[src/rtl/branch_resolve_queue.sv]
// Execute-side branch resolve queue: matches in-flight predictions with
// actual outcomes, trains the predictor, flushes on mispredict, keeps stats.
module branch_resolve_queue #(
  parameter int DEPTH = 4,
  parameter int PC_W  = 16,
  parameter int CNT_W = 16
) (
  input  logic                     iClk,
  input  logic                     iRst,
  input  logic                     iPredValid,
  input  logic                     iPredTaken,
  input  logic [PC_W-1:0]          iTargetPC,
  input  logic [PC_W-1:0]          iFallPC,
  output logic                     oPredReady,
  input  logic                     iResValid,
  input  logic                     iResTaken,
  output logic                     oUpdValid,
  output logic                     oUpdTaken,
  output logic                     oFlush,
  output logic [PC_W-1:0]          oRedirectPC,
  output logic [$clog2(DEPTH):0]   oCount,
  output logic [CNT_W-1:0]         oBranchCnt,
  output logic [CNT_W-1:0]         oMispredCnt,
  output logic                     oErr
);
  localparam int AW = $clog2(DEPTH);

  typedef enum logic {RUN, RECOVER} state_t;

  typedef struct packed {
    logic            taken;
    logic [PC_W-1:0] target;
    logic [PC_W-1:0] fall;
  } entry_t;

  entry_t          mem [DEPTH];
  entry_t          head;
  logic [AW-1:0]   rd;
  logic [AW-1:0]   wr;
  state_t          state;
  state_t          state_nxt;
  logic            push;
  logic            res;
  logic            mis;

  assign oPredReady = (state == RUN) && (oCount < (AW+1)'(DEPTH));
  assign head = mem[rd];
  assign push = iPredValid && oPredReady;
  assign res  = iResValid && (oCount != '0);
  assign mis  = res && (head.taken != iResTaken);

  always_comb begin
    state_nxt = state;
    unique case (state)
      RUN:     if (mis) state_nxt = RECOVER;
      RECOVER: state_nxt = RUN;
      default: state_nxt = RUN;
    endcase
  end

  always_ff @(posedge iClk) begin
    if (iRst) state <= RUN;
    else      state <= state_nxt;
  end

  // A push racing a mispredict is wrong-path, so it is never stored.
  always_ff @(posedge iClk) begin
    if (push && !mis) mem[wr] <= '{iPredTaken, iTargetPC, iFallPC};
  end

  always_ff @(posedge iClk) begin
    if (iRst) begin
      rd     <= '0;
      wr     <= '0;
      oCount <= '0;
    end else if (mis) begin
      rd     <= '0;
      wr     <= '0;
      oCount <= '0;
    end else begin
      if (push) wr <= wr + AW'(1);
      if (res)  rd <= rd + AW'(1);
      unique case ({push, res})
        2'b10:   oCount <= oCount + 1'b1;
        2'b01:   oCount <= oCount - 1'b1;
        default: oCount <= oCount;
      endcase
    end
  end

  always_ff @(posedge iClk) begin
    if (iRst) begin
      oUpdValid   <= 1'b0;
      oUpdTaken   <= 1'b0;
      oFlush      <= 1'b0;
      oRedirectPC <= '0;
      oErr        <= 1'b0;
    end else begin
      oUpdValid <= res;
      oUpdTaken <= res && iResTaken;
      oFlush    <= mis;
      if (mis) oRedirectPC <= iResTaken ? head.target : head.fall;
      if (iResValid && oCount == '0) oErr <= 1'b1;
    end
  end

  // Mispredicts never outnumber branches, so branch saturates no later.
  always_ff @(posedge iClk) begin
    if (iRst) begin
      oBranchCnt  <= '0;
      oMispredCnt <= '0;
    end else begin
      if (res && oBranchCnt != '1)  oBranchCnt  <= oBranchCnt + 1'b1;
      if (mis && oMispredCnt != '1) oMispredCnt <= oMispredCnt + 1'b1;
    end
  end
endmodule
[config.mk]
export PLATFORM = asap7
export DESIGN_NAME = branch_resolve_queue
export DESIGN_NICKNAME = d
export VERILOG_FILES = /design/src/rtl/branch_resolve_queue.sv
export SDC_FILE = /design/constraint.sdc
export NUM_CORES = 1
export LEC_CHECK = 0
export ABC_AREA = 1
export ABC_CLOCK_PERIOD_IN_PS = 1248
export BUFFER_PORTS_ARGS = -buffer_cell BUFx4_ASAP7_75t_R
export CELL_PAD_IN_SITES_DETAIL_PLACEMENT = 0
export CELL_PAD_IN_SITES_GLOBAL_PLACEMENT = 2
export CORE_ASPECT_RATIO = 1.75
export CORE_MARGIN = 1
export CORE_UTILIZATION = 37
export CORNER = WC
export CTS_BUF_LIST = BUFx4_ASAP7_75t_R BUFx8_ASAP7_75t_R
export DETAILED_ROUTE_END_ITERATION = 8
export GPL_TIMING_DRIVEN = 0
export PLACE_DENSITY_LB_ADDON = 0.1
export SLEW_MARGIN = 10
export SYNTH_ARGS = -nofsm -noshare
export SYNTH_HDL_FRONTEND = slang
export SYNTH_SLANG_ARGS = --single-unit
export TNS_END_PERCENT = 20
[constraint.sdc]
# times in ps, capacitances in fF
create_clock -name iClk -period 1248 [get_ports iClk]
set_input_delay 124.8 -clock iClk [delete_from_list [all_inputs] [get_ports iClk]]
set_output_delay 124.8 -clock iClk [all_outputs]
set_load 3 [all_outputs]
---- Word-level counts from Yosys, hierarchy flattened ----
Memories as Yosys holds them, arrays and structs flattened. A register that Yosys moved wholly into a read port is not among the register bits.
Index checks and enable logic that the tools add are counted.
operators by class
  $lt $le $gt $ge ......................... 1
  bitwise gates (word level) .............. 1
  eq/ne operators ......................... 5
  add/subtract/negate cells ............... 6
  reductions and logical operators ........ 14
  muxes and demuxes ....................... 8
operators with widths
  kind                                                                 number
  16-bit by 1-bit adder with 16-bit output (second input constant)     2
  16-bit != test (second input constant)                               2
  16-bit two-way mux                                                   1
  1-bit logical AND                                                    9
  3-bit one-hot mux with 2 select lines                                1
  2-bit by 1-bit adder with 2-bit output (second input constant)       2
  2-bit two-way mux                                                    2
  3-bit by 1-bit adder with 3-bit output (second input constant)       1
  3-bit logical NOT                                                    1
  3-bit < comparator (second input constant)                           1
  1-bit two-way mux                                                    3
  3-bit nonzero test                                                   1
  3-bit by 1-bit subtractor with 3-bit output (second input constant)  1
  2-bit by 1-bit == test with 1-bit output (second input constant)     1
  2-bit == test (second input constant)                                1
  1-bit one-hot mux with 2 select lines                                1
  2-bit nonzero test                                                   1
  2-bit OR reduction                                                   1
  1-bit logical NOT                                                    1
  1-bit != test                                                        1
  1-bit NOT                                                            1
storage, ports and cells
  input port bits ......................... 38
  memories ................................ 1
  word-level logic and storage cells ...... 47
  bits in writable memories ............... 132
  bits in registers ....................... 60
  output and inout port bits .............. 56
memories
  memory  depth  width  read ports  clocked after memory_dff  wr ports  RTL line  text
  mem     4      33     1           1                         1         36        entry_t mem [DEPTH];

---- Depth between registers and ports, before layout ----
Gate-level depths: netlist of run 1.
  word-level depth ........................ 7
  gate-level depth with buffers ........... 11
  depth with buffers taken out ............ 9

---- Least setup slack after synthesis of run 1 ----
No wires, ideal clock.
  path type ............................... input -> register
  start point ............................. input port iResTaken
  end point ............................... memory mem[0][12] in the netlist's numbering
  path slack .............................. 756.2 ps
  path buffers ............................ 3
  stages on the path ...................... 8
  arrival time ............................ 461.9 ps
  cells stage by stage .................... BUFx2 INVx2 OAI21x1 AOI21x1 NOR2x2 BUFx6f BUFx4f OAI21x1
between the ends
  longest elaborated chain between the ends .. 6
RTL lines
  element                                  RTL line  text
  start, declared                          16        input logic iResTaken,
  1-bit != test                            50        assign mis = res && (head.taken != iResTaken);
  1-bit logical AND                        50
  1-bit logical NOT                        68        if (push && !mis) mem[wr] <= '{iPredTaken, iTargetPC, iFallPC};
  1-bit logical AND                        68
  1-bit two-way mux                        68
  1-bit two-way mux (not written as such)  68
  end, declared                            36
Every way passes these cells.

==> results.py, run 1 <==
metrics = {
    "yosys": {
        "async_flop_share_pct": 0,
        "synth_commonest_cells": "NAND2x1, DFFHQNx1, OAI21x1",
        "ys_types": 26,
        "synthesis.nets": 1183,
        "synth_top_area_share_pct": 37.8,
        "yosys.area.top_type": "DFFHQNx1",
        "synth.most_common_cell": "NAND2x1",
        "syn_avg_cell_area_um2": 0.131,
        "yosysSeqAreaShare_pct": 37.8,
        "yosys_most_used_dff": "DFFHQNx1",
        "synth_area_um2": 150,
        "yosysWarnings": 1,
        "synth-seq-cells": 194,
        "netlist_instances": 1145,
        "synthTopCellsByArea": "DFFHQNx1, OAI21x1, NAND2x1",
    },
    "setup_path": {
        "crit_required_ps": 1320,
        "crit_path_max_incr_delay_ps": 103,
        "path_max_fanout": 10,
        "arrival_ps": 614,
        "worstSetupPathType": "reg -> reg",
        "r2r_cells": 9,
        "reg2reg_to": "mem[3][28]",
        "cpMostUsedCell": "OAI21x1",
        "cp-end-kind": "register",
        "start_kind": "register",
        "cpMaxStageDelayCell": "AOI21x1",
        "rrSetupSlack_ps": 706,
        "cp_cell_sequence": "BUFx3 -> OAI21x1 -> NOR2x2 -> OAI21x1 -> AOI21x1 -> NOR2x2 -> BUFx6f -> BUFx4f -> OAI21x1",
    },
    "run": {
        "maxCapViolCount": 0,
    },
    "sta": {
        "relSlewSlack_pct": 32.9,
        "worst_pin_slew_ps": 215,
        "finalCriticalPeriod_ps": 542,
        "setup_violations": 0,
        "finalClockSkew_ps": 7.85,
        "final_hold_viol_count": 0,
        "fmax_ghz": 1.85,
        "slew_viol_final": 0,
        "fin_tns_setup_ps": 0,
        "finalCritPeriodShare_pct": 43.4,
        "rsz0062_at_grt": "false",
    },
    "clock_network": {
        "cts_tree": "done",
        "cts_root_buffer": "BUFx8",
        "clock_path_buffers": 2,
        "cts.sinks": 194,
        "hold_buffers": 0,
        "postCtsSetupBuffers": 0,
        "clock_latency_ps": 96,
        "htree_levels": 4,
        "clk_pin_slew_ps": 27,
        "post_cts_resized": 0,
        "cts_buffers": 17,
    },
    "place": {
        "place_hpwl_mm": 2.82,
        "dp_cells": 1432,
        "io_buffers": 91,
        "gp_congestion": 0.546,
    },
    "layout": {
        "final_cells": 1464,
        "syn2layout_area_growth_pct": 12.9,
        "diodes": 0,
        "nNetsFinal": 1293,
        "regArea_um2": 56.6,
        "nFillCells": 2176,
        "multi_input_area_um2": 81.1,
        "drive_above_1_share_pct": 21.3,
    },
    "drt": {
        "ant_nets": 0,
        "drc": 0,
        "firstDrtPassIters": 2,
        "wl_mm": 3.61,
        "via_per_inst": 6.64,
        "drt_iter0_drc": 62,
        "num_vias": 9725,
        "wire_per_inst_um": 2.47,
    },
    "grt": {
        "grt_pass1_vias": 9471,
        "grt_usage_pct": 9.10,
        "grt_pass1_wl_mm": 5.48,
        "grt_overflow": 0,
        "grt_start_max_net_pins": 17,
    },
    "hold_path": {
        "whs_path_depth": 1,
        "min_from": "mem[3][26]",
        "hold_path.class": "reg -> reg",
        "hold_end": "mem[3][26]",
    },
    "power_and_ir_drop": {
        "comb_power_share_pct": 40.5,
        "switching_share_pct": 38.6,
        "p_int_w": 0.000400,
        "power_w": 0.000655,
        "powerDensity_nw_per_um2": 3880,
        "clkPwrFrac_pct": 14.9,
        "p_seq_share_pct": 44.6,
        "switching_power_w": 0.000253,
        "ir_drop_uv": 1040,
        "power.leakage_nw": 2050,
    },
    "die": {
        "initial_core_util_pct": 37.4,
        "ios": 94,
        "core_um2": 400,
        "placement_rows": 98,
        "dieWidth_um": 17.2,
        "die_area_um2": 492,
        "die_y_um": 28.6,
    },
    "status": {
        "status": "complete, no violations",
    },
}
-- kinds of logic (layout without fill, tap and decap cells) --
group | after synthesis | in the layout | synth area share, %
AO/OA/AOI/OAI | 401 | 401 | 29.8
XOR/XNOR | 10 | 10 | 1.07
AND/OR/NAND/NOR | 355 | 355 | 23.3
buffers and inverters | 185 | 308 | 7.96
flip-flops | 194 | 194 | 37.8
-- stage by stage --
step	utilization, %	hold slack [ps]	instance area (um2)	setup WS [ps]
finish	42.2	75.1	169	706
global route	42.2	71.8	169	679
CTS	42.2	75.6	169	697
detailed placement	41.1	75.4	165	680
global placement	41.1	74.5	165	685
floorplan	-	72.8	150	756
-- final cells by class --
cell class              count  area share (%)
well taps                 196            3.38
plain buffers              73            4.04
repair buffers             91            5.50
clock inverters             9           0.414
inverters                 112            3.00
flip-flops and latches    194            33.5
multi-input cells         766            48.0
clock buffers              23            2.17
-- routing by layer --
| metal | global-route usage (%) | wire length, um | vias up |
|---|---|---|---|
| M6 | 0 | 0 | 0 |
| M5 | 1.71 | 49 | 0 |
| M4 | 1.83 | 145 | 38 |
| M7 | 0 | 0 | - |
| M1 | - | - | 3967 |
| M3 | 21.7 | 2090 | 285 |
| M2 | 18.3 | 1330 | 5435 |
-- sequential cells by signal, summed over array words and instances (netlist names), 2 cells and up, named ones only --
register	count
mem	132
wr	2
oCount	3
rd	2
oBranchCnt	16
oMispredCnt	16
oRedirectPC	16
-- cell usage in the layout (no fill, tap or decap), drive strengths merged --
cell / count
NOR2: 81
NOR3: 6
AND3: 13
BUF: 187
NAND2: 197
XOR2: 10
DFFHQN: 194
AND2: 9
OAI21: 171
AND4: 3
AO21: 73
INV: 121
OR3: 5
OA21: 38
OAI22: 16
NAND3: 39
AOI21: 103
OR2: 2
-- worst max path at each step --
stage / from / depth (start not counted) / slack [ps] / to
2_1_floorplan: iResTaken / 8 / 756 / mem[0][12]
3_3_place_gp: iResTaken / 8 / 685 / mem[3][30]
3_5_place_dp: iResTaken / 8 / 680 / mem[3][22]
4_1_cts: register / 9 / 697 / mem[3][31]
5_1_grt: oCount[1] / 8 / 679 / oMispredCnt[14]
6_report: register / 9 / 706 / mem[3][28]
-- power by group through the flow --
stage | clock network, W | logic [W] | registers, W
floorplan | 0 | 0.000220 | 0.000293
global placement | 0 | 0.000268 | 0.000298
detailed placement | 0 | 0.000269 | 0.000299
CTS | 0.0000995 | 0.000270 | 0.000293
global route | 0.000104 | 0.000282 | 0.000296
finish | 0.0000973 | 0.000266 | 0.000292
-- critical path, delay by kind of cell (launching register included) --
family                 cells  cell delay [ps]
AOI/OAI and AO/OA          4              178
buffers and inverters      3              159
DFF                        1               89
and+or+nand+nor            2               85
Note: power is estimated with default switching activity, not from simulation.
==> run 2: changes to the inputs <==
--- a/config.mk
+++ b/config.mk
@@ -6,7 +6,7 @@
 export NUM_CORES = 1
 export LEC_CHECK = 0
 export ABC_AREA = 1
-export ABC_CLOCK_PERIOD_IN_PS = 1248
+export ABC_CLOCK_PERIOD_IN_PS = 455
 export BUFFER_PORTS_ARGS = -buffer_cell BUFx4_ASAP7_75t_R
 export CELL_PAD_IN_SITES_DETAIL_PLACEMENT = 0
 export CELL_PAD_IN_SITES_GLOBAL_PLACEMENT = 2
==> constraint.sdc (replaced) <==
# times in ps, capacitances in fF
create_clock -name iClk -period 455 [get_ports iClk]
set_input_delay 45.5 -clock iClk [delete_from_list [all_inputs] [get_ports iClk]]
set_output_delay 45.5 -clock iClk [all_outputs]
set_load 3 [all_outputs]
==> run 2 against run 1 <==
Net effect: clock skew increased by 2.2 ps; die area unchanged; final cell count up 5.0%; largest power group unchanged; utilization grew 1.7 points; flip-flop and latch count stayed put; power rose to 2.8 times the previous value; critical endpoint is now oRedirectPC[7]; sequential power increased to 2.7 times the previous value; first-iteration DRC count rose by 42%.
==> results.py, run 2 (synthesis gave the netlist of run 1 again) <==
metrics = {
    "status": {
        "status": "complete, no violations",
    },
    "drt": {
        "num_vias": 9972,
        "drt_iter0_drc": 88,
        "ant_nets": 0,
        "wire_per_inst_um": 2.36,
        "wl_mm": 3.63,
        "via_per_inst": 6.49,
        "firstDrtPassIters": 4,
        "drc": 0,
    },
    "clock_network": {
        "clock_path_buffers": 2,
        "htree_levels": 4,
        "cts.sinks": 194,
        "cts_buffers": 17,
        "cts_tree": "done",
        "clock_latency_ps": 98,
        "clk_pin_slew_ps": 34,
        "cts_root_buffer": "BUFx8",
    },
    "setup_path": {
        "worstSetupPathType": "reg -> reg",
        "arrival_ps": 514,
        "cp-end-kind": "register",
        "start_kind": "register",
        "crit_required_ps": 523,
        "path_max_fanout": 10,
    },
    "grt": {
        "grt_start_max_net_pins": 17,
        "grt_usage_pct": 9.08,
        "grt_overflow": 0,
        "grt_pass1_vias": 9417,
        "grt_pass1_wl_mm": 5.49,
    },
    "sta": {
        "relSlewSlack_pct": 55.0,
        "rsz0062_at_grt": "true",
        "finalCritPeriodShare_pct": 98.1,
        "postLayoutSetupSlackWorst_ps": 8.75,
        "setup_violations": 0,
        "slew_viol_final": 0,
        "finalClockSkew_ps": 10.0,
        "final_hold_viol_count": 0,
        "fmax_ghz": 2.24,
        "worst_pin_slew_ps": 144,
        "finalCriticalPeriod_ps": 446,
    },
    "die": {
        "core_um2": 400,
        "initial_core_util_pct": 37.4,
        "die_y_um": 28.6,
        "placement_rows": 98,
        "dieWidth_um": 17.2,
        "ios": 94,
        "die_area_um2": 492,
    },
    "place": {
        "place_hpwl_mm": 2.81,
        "io_buffers": 91,
        "place_ws_ps": -97.1,
        "gp_congestion": 0.541,
    },
    "layout": {
        "diodes": 0,
        "drive_above_1_share_pct": 26.3,
        "nFillCells": 2180,
        "final_common_cell": "DFFHQNx1",
        "final_cell_mix": "DFFHQNx1, NAND2x1, OAI21x1",
        "finish.utilization_pct": 43.9,
        "largest_register_ffs": 132,
        "regMostFlops": "mem",
        "syn2layout_area_growth_pct": 17.6,
        "nNetsFinal": 1366,
    },
    "power_and_ir_drop": {
        "switching_share_pct": 38.6,
        "comb_power_share_pct": 42.2,
        "clkPwrFrac_pct": 14.6,
        "power.leakage_nw": 2190,
        "p_int_w": 0.00113,
        "p_seq_share_pct": 43.2,
        "powerDensity_nw_per_um2": 10500,
        "switching_power_w": 0.000711,
        "ir_drop_uv": 2620,
    },
    "hold_path": {
        "hold_path.class": "in -> reg",
    },
    "run": {
        "maxCapViolCount": 0,
    },
}
run 2: worst max-delay path, cell delays in order, from the launching register on:
cell	delay, ps
DFFHQNx1	85
BUFx6f	42
INVx8	19
BUFx2	54
BUFx4f	51
BUFx4f	47
AOI21x1	28
OA21x2	41
NOR2x1	19
OAI22x1	21
run 2: power groups by stage:
stage	Combinational, W	Clock (W)	Sequential (W)
2_1_floorplan	0.000602	0	0.000803
3_3_place_gp	0.000732	0	0.000817
3_5_place_dp	0.000736	0	0.000819
4_1_cts	0.000765	0.000275	0.000800
5_1_grt	0.000822	0.000285	0.000806
6_report	0.000778	0.000269	0.000795
run 2: worst paths after layout:
check | start | endpoint | slack [ps] | depth (start not counted)
worst min register to register | mem[3][25] | mem[3][25] | 75 | 1
worst max-delay path | register | oRedirectPC[7] | 9 | 9
worst min-delay path | iTargetPC[0] | mem[0][16] | 23 | 4
worst max register to register | register | oRedirectPC[7] | 9 | 9
run 2: metrics by stage:
stage                     setup TNS [ps]  hold WS (ps)  cells  cell area, um2  total power [W]
final                                  0          22.6   1537             176          0.00184
after global routing               -82.0          15.6   1537             176          0.00191
after CTS                         -0.720        0.0291   1512             174          0.00184
after detailed placement          -12514          75.2   1432             165          0.00155
after global placement            -12117          74.6   1432             165          0.00155
after floorplan                    -1437          56.2   1145             150          0.00140
run 2: final cells by class:
| cell class | count | area, um2 | area share, % |
|---|---|---|---|
| inverter | 112 | 5.16 | 2.94 |
| clock buffer | 20 | 3.35 | 1.91 |
| sequential | 194 | 56.6 | 32.2 |
| timing repair buffer | 164 | 14.9 | 8.48 |
| buffer | 73 | 7.58 | 4.31 |
| multi-input combinational | 766 | 81.5 | 46.3 |
| tap | 196 | 5.72 | 3.25 |
| clock inverter | 12 | 1.02 | 0.581 |
run 2: routing by layer:
layer | global-route usage, % | up-vias | routed length (um)
M1 | - | 4113 | -
M4 | 1.58 | 44 | 119
M7 | 0 | - | 0
M3 | 21.5 | 259 | 2080
M6 | 0 | 0 | 0
M5 | 1.89 | 0 | 61
M2 | 18.4 | 5556 | 1370
run 2: timing repair:
| item | 4_1_cts | 5_1_grt |
|---|---|---|
| endpoints found under the setup margin | 182 | 161 |
| hold buffers | 32 | 2 |
| hold endpoints to repair | 109 | 5 |
| setup buffers | 16 | 23 |
| resized for setup | 31 | 16 |
| pin swaps | 3 | 2 |
==> run 3: changes to the inputs <==
--- a/config.mk
+++ b/config.mk
@@ -16,7 +16,6 @@
 export CORNER = WC
 export CTS_BUF_LIST = BUFx4_ASAP7_75t_R BUFx8_ASAP7_75t_R
 export DETAILED_ROUTE_END_ITERATION = 8
-export GPL_TIMING_DRIVEN = 0
 export PLACE_DENSITY_LB_ADDON = 0.1
 export SLEW_MARGIN = 10
 export SYNTH_ARGS = -nofsm -noshare
==> run 3 against run 2 <==
Net effect: the flow now finishes with violations (setup timing); via count is 0.31% lower; largest cell class unchanged; clock power is 3% higher; largest power group is now combinational cells; global-route usage is 0.42 points lower; sequential share of layout area is 0.23 points lower; non-clock buffer count is 23 lower; die area stayed put; worst hold slack worse by 16 ps; flip-flop and latch count stayed put; design area is 0.81% higher; clock skew is 0.50 ps lower; sequential power hardly changed; combinational power is 2% higher.
==> results.py, run 3 (synthesis gave the netlist of run 1 again) <==
metrics = {
    "grt": {
        "grt_start_max_net_pins": 50,
        "m3_usage_pct": 20.0,
        "grt_pass1_vias": 9350,
        "gr-max-usage-layer": "M3",
        "grt_overflow": 0,
        "m4_usage_pct": 1.68,
        "grt_usage_pct": 8.67,
        "grt_pass1_wl_mm": 5.28,
        "grtUsagem2_pct": 18.1,
    },
    "setup_path": {
        "path_max_fanout": 9,
        "start_kind": "register",
        "arrival_ps": 556,
        "worstSetupPathType": "reg -> reg",
        "crit_required_ps": 546,
        "cp-end-kind": "register",
    },
    "layout": {
        "nFillCells": 2097,
        "largest_register_ffs": 132,
        "nNetsFinal": 1343,
        "multi_input_area_um2": 82.3,
        "syn2layout_area_growth_pct": 18.5,
        "diodes": 0,
        "drive_above_1_share_pct": 26.2,
        "regMostFlops": "mem",
        "regArea_um2": 56.6,
        "final_cells": 1513,
        "final_cell_mix": "DFFHQNx1, NAND2x1, OAI21x1",
        "final_common_cell": "DFFHQNx1",
    },
    "status": {
        "violations": "setup timing",
        "status": "complete, but fails checks",
    },
    "drt": {
        "drt_iter0_drc": 122,
        "ant_nets": 0,
        "firstDrtPassIters": 3,
        "wire_per_inst_um": 2.34,
        "num_vias": 9941,
        "drc": 0,
        "wl_mm": 3.54,
        "via_per_inst": 6.57,
    },
    "die": {
        "die_y_um": 28.6,
        "ios": 94,
        "dieWidth_um": 17.2,
        "die_area_um2": 492,
        "core_um2": 400,
        "placement_rows": 98,
        "initial_core_util_pct": 37.4,
    },
    "run": {
        "maxCapViolCount": 0,
    },
    "clock_network": {
        "cts_root_buffer": "BUFx8",
        "cts.sinks": 194,
        "cts_buffers": 17,
        "clk_pin_slew_ps": 29,
        "cts_tree": "done",
        "htree_levels": 4,
        "clock_latency_ps": 98,
        "clock_path_buffers": 2,
    },
    "power_and_ir_drop": {
        "ir_drop_uv": 3320,
        "clkPwrFrac_pct": 14.8,
        "power.leakage_nw": 2220,
        "p_int_w": 0.00114,
        "comb_power_share_pct": 42.7,
        "switching_power_w": 0.000722,
        "powerDensity_nw_per_um2": 10500,
        "p_seq_share_pct": 42.6,
        "switching_share_pct": 38.6,
    },
    "place": {
        "io_buffers": 93,
        "dp_cells": 1437,
        "gp_congestion": 0.540,
        "place_hpwl_mm": 2.58,
    },
    "sta": {
        "fmax_ghz": 2.15,
        "rsz0062_at_grt": "true",
        "postLayoutSetupSlackWorst_ps": -10.7,
        "finalClockSkew_ps": 9.51,
        "finalCriticalPeriod_ps": 466,
        "slew_viol_final": 0,
        "setup_violations": 61,
        "relSlewSlack_pct": 43.8,
        "final_hold_viol_count": 0,
        "hold_slack_ps": 6.86,
        "finalCritPeriodShare_pct": 102,
        "worst_pin_slew_ps": 180,
    },
    "hold_path": {
        "hold_path.class": "in -> reg",
    },
}
==> run 3: metal layers <==
layer / wire [um] / vias to the layer above / part of all wire, %
M6: 0 / 0 / 0
M5: 55 / 0 / 1.6
M7: 0 / - / 0
M2: 1380 / 5579 / 39
M3: 1980 / 258 / 56
M4: 122 / 38 / 3.4
M1: - / 4066 / -
==> run 3: final cells by class <==
class	instances	share of cell area, %
inverters	112	2.90
clock buffers	19	1.88
clock inverters	12	1.04
repair buffers	214	12.6
well taps	196	3.23
flip-flops and latches	194	31.9
multi-input cells	766	46.4
==> run 3: final timing paths <==
check,startpoint,end,slack [ps],depth (start not counted)
worst max register to register,register,mem[0][7],-11,13
worst min-delay path,iResValid,oUpdValid,7,3
worst max-delay path,register,mem[0][7],-11,13
worst min register to register,mem[3][29],mem[3][29],75,1
==> run 3: power by group through the flow <==
stage / Clock [W] / Sequential (W) / Combinational [W]
2_1_floorplan: 0 / 0.000803 / 0.000602
3_3_place_gp: 0 / 0.000816 / 0.000733
3_5_place_dp: 0 / 0.000817 / 0.000736
4_1_cts: 0.000282 / 0.000797 / 0.000757
5_1_grt: 0.000293 / 0.000806 / 0.000843
6_report: 0.000276 / 0.000795 / 0.000797
==> run 3: through the flow <==
stage | area [um2] | utilization, % | power, W | setup TNS, ps | worst slack, ps
6_report | 177 | 44.3 | 0.00187 | -270 | -10.7
5_1_grt | 177 | 44.3 | 0.00194 | -1841 | -22.4
4_1_cts | 174 | 43.5 | 0.00184 | -541 | -11.6
3_5_place_dp | 165 | 41.4 | 0.00155 | -1939 | -25.5
3_3_place_gp | 165 | 41.4 | 0.00155 | -1949 | -27.9
2_1_floorplan | 150 | - | 0.00140 | -1437 | -14.4
==> run 3: timing repair <==
| item | 4_1_cts | 5_1_grt |
|---|---|---|
| cloned | 0 | 5 |
| pin swaps | 0 | 5 |
| setup buffers | 2 | 5 |
| endpoints found under the setup margin | 165 | 175 |
| hold buffers | 31 | 2 |
| resized for setup | 20 | 36 |
| endpoints found under the hold margin | 104 | 2 |
==> run 3: worst max-delay path, stage by stage (launching register included) <==
cell	delay, ps
DFFHQNx3	111
BUFx6f	43
BUFx3	33
NOR2x2	16
INVx2	13
AOI21x1	18
OAI21x1	19
AOI21x1	26
BUFx6f	37
NOR2x2	23
BUFx3	39
BUFx6f	38
NAND2x1	23
OAI21x1	18
